**src/rtl/psum_acc_ctrl_pkg.sv**
```systemverilog
// Shared definitions for the partial-sum accumulation controller:
// mac mode encodings and controller state encodings.
package psum_acc_ctrl_pkg;

   localparam logic [1:0] MODE_INT8     = 2'd0;
   localparam logic [1:0] MODE_INT4     = 2'd1;
   localparam logic [1:0] MODE_INT4_VSQ = 2'd2;

   typedef enum logic [1:0] {
      PSUM_ACC_IDLE = 2'd0,
      PSUM_ACC_ACC  = 2'd1,
      PSUM_ACC_OUT  = 2'd2
   } psum_acc_state_e;

endpackage

```
**src/rtl/psum_requant.sv**
```systemverilog
// Combinational requantizer: round-half-up arithmetic right shift of a signed
// accumulator, then saturation to a signed OUT_W result.
module psum_requant #(
   parameter int PSUM_W  = 24,
   parameter int OUT_W   = 8,
   parameter int SHIFT_W = 5
) (
   input  logic [PSUM_W-1:0]  x,
   input  logic [SHIFT_W-1:0] shift,
   output logic [OUT_W-1:0]   y
);

   logic signed [PSUM_W:0] xe;
   logic signed [PSUM_W:0] rnd;
   logic signed [PSUM_W:0] y_wide;
   logic                   fits;

   always_comb begin
      xe  = {x[PSUM_W-1], x};
      rnd = '0;
      if (shift != '0) rnd = (PSUM_W+1)'(1) << (shift - 1'b1);
      y_wide = (xe + rnd) >>> shift;
      // In range iff every bit above the OUT_W sign bit matches it.
      fits = (&y_wide[PSUM_W:OUT_W-1]) | ~(|y_wide[PSUM_W:OUT_W-1]);
      if (fits)                y = y_wide[OUT_W-1:0];
      else if (y_wide[PSUM_W]) y = {1'b1, {(OUT_W-1){1'b0}}};
      else                     y = {1'b0, {(OUT_W-1){1'b1}}};
   end

endmodule

```
**src/rtl/psum_acc_ctrl.sv**
```systemverilog
// Partial-sum accumulation controller: feeds psum back to the mac, counts
// K-tile beats per element, and presents the final and requantized result.
module psum_acc_ctrl
   import psum_acc_ctrl_pkg::*;
#(
   parameter int PSUM_W  = 24,
   parameter int CNT_W   = 8,
   parameter int OUT_W   = 8,
   parameter int SHIFT_W = 5
) (
   input  logic               i_clk,
   input  logic               i_rst,
   input  logic               i_start,
   input  logic [CNT_W-1:0]   i_len,
   input  logic [1:0]         i_mode,
   input  logic [SHIFT_W-1:0] i_shift,
   output logic               o_busy,
   output logic [1:0]         o_mode,
   output logic [PSUM_W-1:0]  o_psum,
   output logic               o_res_ready,
   input  logic               i_res_valid,
   input  logic [PSUM_W-1:0]  i_result,
   output logic               o_out_valid,
   input  logic               i_out_ready,
   output logic [PSUM_W-1:0]  o_out_acc,
   output logic [OUT_W-1:0]   o_out_q
);

   psum_acc_state_e      state_q, state_d;
   logic [CNT_W-1:0]     cnt_q, cnt_d;
   logic [PSUM_W-1:0]    psum_q, psum_d;
   logic [1:0]           mode_q, mode_d;
   logic [SHIFT_W-1:0]   shift_q, shift_d;
   logic                 vld_q, vld_d;
   logic [PSUM_W-1:0]    acc_q, acc_d;
   logic [OUT_W-1:0]     q_q, q_d;
   logic [OUT_W-1:0]     req_q;
   logic                 start_ok;

   psum_requant #(.PSUM_W(PSUM_W), .OUT_W(OUT_W), .SHIFT_W(SHIFT_W)) u_requant (
      .x     (i_result),
      .shift (shift_q),
      .y     (req_q)
   );

   always_ff @(posedge i_clk) begin
      if (i_rst) begin
         state_q <= PSUM_ACC_IDLE;
         cnt_q   <= '0;
         psum_q  <= '0;
         mode_q  <= '0;
         shift_q <= '0;
         vld_q   <= 1'b0;
         acc_q   <= '0;
         q_q     <= '0;
      end else begin
         state_q <= state_d;
         cnt_q   <= cnt_d;
         psum_q  <= psum_d;
         mode_q  <= mode_d;
         shift_q <= shift_d;
         vld_q   <= vld_d;
         acc_q   <= acc_d;
         q_q     <= q_d;
      end
   end

   always_comb begin
      state_d  = state_q;
      cnt_d    = cnt_q;
      psum_d   = psum_q;
      mode_d   = mode_q;
      shift_d  = shift_q;
      vld_d    = vld_q;
      acc_d    = acc_q;
      q_d      = q_q;
      start_ok = i_start && (i_len != '0);
      case (state_q)
         PSUM_ACC_IDLE: begin
            if (start_ok) begin
               mode_d  = i_mode;
               shift_d = i_shift;
               cnt_d   = i_len;
               psum_d  = '0;
               state_d = PSUM_ACC_ACC;
            end
         end
         PSUM_ACC_ACC: begin
            if (i_res_valid) begin
               cnt_d = cnt_q - 1'b1;
               // Clearing psum on the last beat keeps o_psum at zero outside ACC.
               if (cnt_q == CNT_W'(1)) begin
                  acc_d   = i_result;
                  q_d     = req_q;
                  vld_d   = 1'b1;
                  psum_d  = '0;
                  state_d = PSUM_ACC_OUT;
               end else begin
                  psum_d = i_result;
               end
            end
         end
         PSUM_ACC_OUT: begin
            if (i_out_ready) begin
               vld_d = 1'b0;
               if (start_ok) begin
                  mode_d  = i_mode;
                  shift_d = i_shift;
                  cnt_d   = i_len;
                  psum_d  = '0;
                  state_d = PSUM_ACC_ACC;
               end else begin
                  state_d = PSUM_ACC_IDLE;
               end
            end
         end
         default: state_d = PSUM_ACC_IDLE;
      endcase
   end

   assign o_busy      = (state_q != PSUM_ACC_IDLE);
   assign o_res_ready = (state_q == PSUM_ACC_ACC);
   assign o_mode      = mode_q;
   assign o_psum      = psum_q;
   assign o_out_valid = vld_q;
   assign o_out_acc   = acc_q;
   assign o_out_q     = q_q;

endmodule

```
**config.mk**
```make
export PLATFORM = asap7
export DESIGN_NAME = psum_acc_ctrl
export DESIGN_NICKNAME = d
export VERILOG_FILES = /design/src/rtl/psum_acc_ctrl_pkg.sv /design/src/rtl/psum_requant.sv /design/src/rtl/psum_acc_ctrl.sv
export SDC_FILE = /design/constraint.sdc
export NUM_CORES = 1
export LEC_CHECK = 0
export BUFFER_PORTS_ARGS = -buffer_cell BUFx2_ASAP7_75t_R
export CAP_MARGIN = 20
export CORE_MARGIN = 1
export CORE_UTILIZATION = 40
export CORNER = BC
export CTS_CLUSTER_SIZE = 25
export DETAILED_ROUTE_END_ITERATION = 16
export HOLD_SLACK_MARGIN = 12.0
export PLACE_DENSITY = 0.62
export SETUP_SLACK_MARGIN = 2.0
export SYNTH_ARGS = -nofsm -noshare
export SYNTH_HDL_FRONTEND = slang
export SYNTH_SLANG_ARGS = --single-unit
```
**constraint.sdc**
```tcl
# times in ps, capacitances in fF
create_clock -name i_clk -period 410 [get_ports i_clk]
set_input_delay 41 -clock i_clk [delete_from_list [all_inputs] [get_ports i_clk]]
set_output_delay 41 -clock i_clk [all_outputs]
set_load 10 [all_outputs]
```
; Yosys cells after proc, flatten, opt, wreduce, memory -nomap -nowiden
; Cells that the tools add are included.
; W data, S select, Z words.
[classes]
addsub = 3
eq_ne = 7
shift = 2
n_mux = 28
bitwise_logic = 2
n_reduce_logical = 15
[ops]
columns = cell, n
row1 = $mux W24, 4
row2 = $pmux W24 S3, 1
row3 = $mux W8, 5
row4 = $add A24 B25 Y25, 1
row5 = $mux W25, 1
row6 = $shl A1 B5 Y25 const A, 1
row7 = $sshr A25 B5 Y25, 1
row8 = $pmux W8 S3, 1
row9 = $reduce_and A18 Y1, 1
row10 = $reduce_or A18 Y1, 1
row11 = $mux W2, 6
row12 = $mux W5, 2
row13 = $pmux W5 S2, 1
row14 = $eq A8 B1 Y1 const B, 1
row15 = $reduce_and A4 Y1, 2
row16 = $reduce_bool A8 Y1, 1
row17 = $sub A8 B1 Y8 const B, 1
row18 = $pmux W2 S3, 1
row19 = $reduce_and A3 Y1, 2
row20 = $reduce_bool A2 Y1, 3
row21 = $reduce_bool A5 Y1, 1
row22 = $sub A5 B1 Y5 const B, 1
row23 = $mux W1, 4
row24 = $ne A2 B1 Y1 const B, 2
row25 = 11 further kinds, 12
[totals]
ff_bits = 74
inputBits = 44
wordCells = 65

; Depth between registers and ports, before layout
[depth]
word_depth = 9
depth_mapped = 18

; Cells and area by module
; Synthesis repeated with hierarchy kept, for this count alone.
[unflattened]
hier_cells = 1140
area_unflattened_um2 = 129.223
[by_module_without_submodules]
columns = mod, instances, cells_per_inst, area_each_um2, seq_area_each_um2
row1 = psum_requant, 1, 756, 81.196, 0.000
row2 = psum_acc_ctrl, 1, 384, 48.027, 21.578

; Worst setup path after synthesis
; Ideal clock, no wire load.
[synth_timing]
path_kind = reg-to-reg
from = reg shift_q[0]
to = reg q_q[0], in the netlist o_out_q[0]
arrival_ps = 452.0
required_time_ps = 394.8
path_slack_ps = -57.2
stages_incl_launch_ff = 18
path_buffers = 2
synth_period_minus_slack_ps = 467.2
cell_sequence = DFFHQNx1 -> BUFx3 -> AND2x2 -> AND4x1 -> XNOR2x2 -> OR4x1 -> OA211x2 -> BUFx6f -> OR4x1 -> OA211x2 -> OA211x2 -> OA33x2 -> OR4x1 -> AOI22x1 -> AND5x2 -> AOI22x1 -> NAND2x2 -> AND3x2
[synth_between]
elab_chain_cells = 9
elab_cells_between_ends = 12
cone_classes = add/sub (2) / shift (2) / mux (3) / bitwise (2) / reduce/logical (3)
[synth_lines]
columns = element, line_no
row1 = "start, declared", psum_acc_ctrl.sv:33  ; logic [SHIFT_W-1:0] shift_q, shift_d;
row2 = "start signal, assigned", psum_acc_ctrl.sv:61  ; shift_q <= shift_d;
row3 = $sub A5 B1 Y5, psum_requant.sv:21  ; if (shift != '0) rnd = (PSUM_W+1)'(1) << (shift - 1'b1);
row4 = $shl A1 B5 Y25, psum_requant.sv:21
row5 = $mux W25, psum_requant.sv:21
row6 = $add A24 B25 Y25, psum_requant.sv:22  ; y_wide = (xe + rnd) >>> shift;
row7 = $sshr A25 B5 Y25 (*), psum_requant.sv:22
row8 = $reduce_or A18 Y1, psum_requant.sv:24  ; fits = (&y_wide[PSUM_W:OUT_W-1]) | ~(|y_wide[PSUM_W:OUT_W-1]);
row9 = $not A1 Y1, psum_requant.sv:24
row10 = $or A1 B1 Y1, psum_requant.sv:24
row11 = $mux W8 (*), psum_requant.sv:25  ; if (fits) y = y_wide[OUT_W-1:0];
row12 = "end signal, assigned", psum_acc_ctrl.sv:64  ; q_q <= q_d;
row13 = "end, declared", psum_acc_ctrl.sv:36  ; logic [OUT_W-1:0] q_q, q_d;
; Mark *: on every way between the ends. The rest lies on a longest branch, timed or not.
; A chain may end at the register's enable or synchronous reset.

; Worst setup path after layout
[layout_timing]
from = reg shift_q[3]
to = reg q_q[4], in the netlist o_out_q[4]
; Same word-level chain as after synthesis.

==> metrics.md <==
| Metric | Value |
|---|---|
| CP Launch Point | `shift_q[3]` |
| Die X | `20.31 µm` |
| Vias in the first global route | `11690` |
| Clock Power Share | `22.7%` |
| Area contributors post-synth | `DFFHQNx1 (16%), OA211x2 (6.7%), OA21x2 (6.6%), NAND2x1 (5.9%), XNOR2x2 (5.1%)` |
| YS warnings | `1` |
| Comb pwr share | `53.0%` |
| H-tree depth | `3` |
| Syn-to-layout area delta | `29.45%` |
| Flop pwr share | `24.3%` |
| WP data required | `451 ps` |
| Final Max Tran Viols | `0` |
| Synth cell types | `44` |
| CP Buf/Inv Count | `2` |
| Post-Layout Cell Count | `1668` |
| Storage element area | `21.58 µm²` |
| Status | `complete, but fails checks` |
| Vias per Instance | `7.902` |
| Worst Setup End Kind | `register` |
| Slowest Stage Delay on Critical Path | `50 ps` |
| Synth Instances | `1174` |
| Switching Share | `36.63%` |
| Top cells by count, synth | `INVx1 (104), NAND2x1 (90), OA21x2 (87), BUFx2 (81), OA211x2 (77)` |
| Synth async-reset ratio | `0%` |
| Yosys top cell by area | `DFFHQNx1` |
| Crit path max-delay family | `compound AO/OA/AOI/OAI gates` |
| Pint | `0.7746 mW` |
| Share of the synthesized area in the top cell type | `16.09%` |
| Setup Viol. Count Final | `7` |
| Die Footprint | `412.4 µm²` |
| Hold path start | `i_shift[3]` |
| Clock buffer count from CTS | `9` |
| Total GRT Usage | `11.85%` |
| Number of diodes | `0` |
| Nets | `1573` |
| Critical Path Start Type | `register` |
| CTS tree | `done` |
| Worst Skew | `3.002 ps` |
| Final hold viol count | `0` |
| Reg-to-reg critical path startpoint | `shift_q[3]` |
| WL final | `4.142 mm` |
| Crit path top cell by count | `OA211x2` |
| Setup TNS | `-335.5 ps` |
| Sequential share of the synthesized area | `16.09%` |
| 1st-iter DRT viols | `308` |
| Unrepaired setup endpoints after global routing | `true` |
| Syn avg cell area | `0.1142 µm²` |
| Die height | `20.31 µm` |
| Synth Register Bits | `74` |
| Largest net degree at the start of global routing | `47` |
| Core area | `330.2 µm²` |
| CTS Sinks | `74` |
| Worst skew pair latency | `49 ps` |
| # port buffers | `104` |
| Multi-input logic area | `102.2 µm²` |
| Worst path slowest cell | `DFFHQNx1` |
| Arr. time, crit path | `500 ps` |
| Fill cells | `1771` |
| Detailed Place HPWL | `3.330 mm` |
| Post-Syn Area | `134.1 µm²` |
| Critical path cell sequence | `BUFx3 -> AND4x1 -> OA211x2 -> OA211x2 -> BUFx3 -> OR2x2 -> AND5x2 -> OR3x1 -> AO221x2 -> OA211x2 -> OA33x2 -> OR4x1 -> AOI22x1 -> AND5x2 -> AOI22x1 -> NAND2x2 -> AND3x2` |
| Cells after DPL | `1614` |
| Final Cycle Share | `112.0%` |
| Hold crit path type | `input pin to register` |
| F_max | `2178 MHz` |
| First-pass GRT wire length | `6.229 mm` |
| Failing checks | `negative setup slack` |
| Net Sw Power | `0.4478 mW` |
| Max Cap Viol | `0` |
| Clock-pin transition on the worst setup and hold timing paths | `20 ps` |
| Io pins | `105` |
| Final WS setup | `-49.08 ps` |
| Maximum buffer depth of the clock tree | `2` |
| # rows | `67` |
| DRC viols | `0` |
| Gpl congestion | `0.6308` |
| Worst VDD drop | `2750 µV` |
| DR WL/cell | `2.483 µm` |
| Critical Path Fanout Max | `7` |
| Worst slew pin tran | `151.6 ps` |
| Syn nets | `1218` |
| Minimum clock period | `459.1 ps` |
| Worst Path Class, Setup | `register to register` |
| Top-count cell post-synth | `INVx1` |
| Share of cells above drive strength 1 | `53.46%` |
| Post-DRT Antenna Nets | `0` |
| Slew HR | `52.64%` |
| Leading register cell type out of synthesis | `DFFHQNx1` |
| CTS root buf | `BUFx4` |
| Drt pass-1 iters | `4` |
| Leak pwr | `128.5 nW` |
| Total gr overflow | `0` |
| Initial core utilization | `40.61%` |
| Routed vias | `13180` |
| Power per cell area | `7044 nW/µm²` |
timing repair:
action,4_1_cts,5_1_grt
gates resized for setup,25,9
pin swaps,39,29
endpoints found under the setup margin,7,7
hold endpoints to repair,5,0
cloned,1,0
setup buffers,22,10
hold buffers,5,0
worst paths after layout:
| path | end | slack (ps) | cells past startpoint |
|---|---|---|---|
| max | o_out_q[4] | -49 | 17 |
| min | shift_q[3] | 16 | 2 |
| max reg2reg | o_out_q[4] | -49 | 17 |
| min reg2reg | o_out_q[5] | 42 | 1 |
sequential cells by signal, indices dropped and copies added (netlist names):
register     flops
o_mode           2
o_psum          24
shift_q          5
o_out_valid      1
o_out_acc       24
cnt_q            8
state_q          2
o_out_q          8
stage by stage:
stage / area [µm²] / power, mW / hold WS [ps] / util, % / worst slack (ps)
detailed placement: 165.6 / 0.9247 / 40.92 / 50.17 / -52.90
CTS: 172.2 / 1.212 / 12.96 / 52.16 / -41.11
finish: 173.6 / 1.222 / 15.60 / 52.57 / -49.08
floorplan: 134.2 / 0.7538 / 39.00 / - / -45.19
global route: 173.6 / 1.251 / 12.87 / 52.57 / -56.22
global placement: 165.6 / 0.9230 / 41.71 / 50.17 / -48.42
area by class of cell:
type	count	share of cell area (%)
Multi-Input combinational cell	903	58.90
Sequential cell	74	12.43
Clock inverter	2	0.1092
Tap cell	134	2.251
Inverter	105	2.688
Clock buffer	14	1.436
Timing Repair Buffer	436	22.18
routing by layer:
| layer | track usage, % | wire length (µm) | vias up |
|---|---|---|---|
| M1 | - | - | 5008 |
| M2 | 27.85 | 1584 | 7182 |
| M3 | 24.95 | 2050 | 877 |
| M4 | 2.175 | 385 | 114 |
| M5 | 2.051 | 121 | 0 |
| M6 | 0 | 0 | 0 |
| M7 | 0 | 0 | - |
layout by cell type (no fill, tap or decap), drive strengths merged, types with 9 or more instances in the layout:
| cell type | count |
|---|---|
| NOR3 | 12 |
| OR2 | 26 |
| OR5 | 9 |
| DFFHQN | 74 |
| OR3 | 75 |
| AND4 | 30 |
| NOR2 | 56 |
| AO32 | 14 |
| AO21 | 61 |
| AND5 | 16 |
| AO221 | 15 |
| OA211 | 77 |
| BUF | 450 |
| XNOR2 | 44 |
| AOI21 | 23 |
| AND3 | 51 |
| OR4 | 34 |
| NAND2 | 91 |
| OA21 | 87 |
| OAI21 | 27 |
| AND2 | 63 |
| INV | 107 |
| OA31 | 19 |
| AOI211 | 14 |
| AOI22 | 10 |
cell families after synthesis:
logic type      synth area share (%)
buf+inv                        8.819
compound gates                 36.45
xor+xnor                       5.274
simple gates                   33.36
flops                          16.09
power by group through the flow:
stage	logic, mW	registers [mW]	clock network, mW
floorplan	0.448	0.306	0
global placement	0.616	0.307	0
detailed placement	0.617	0.307	0
CTS	0.636	0.297	0.279
global route	0.666	0.297	0.287
finish	0.648	0.297	0.278
(Power assumes the default switching activity.)
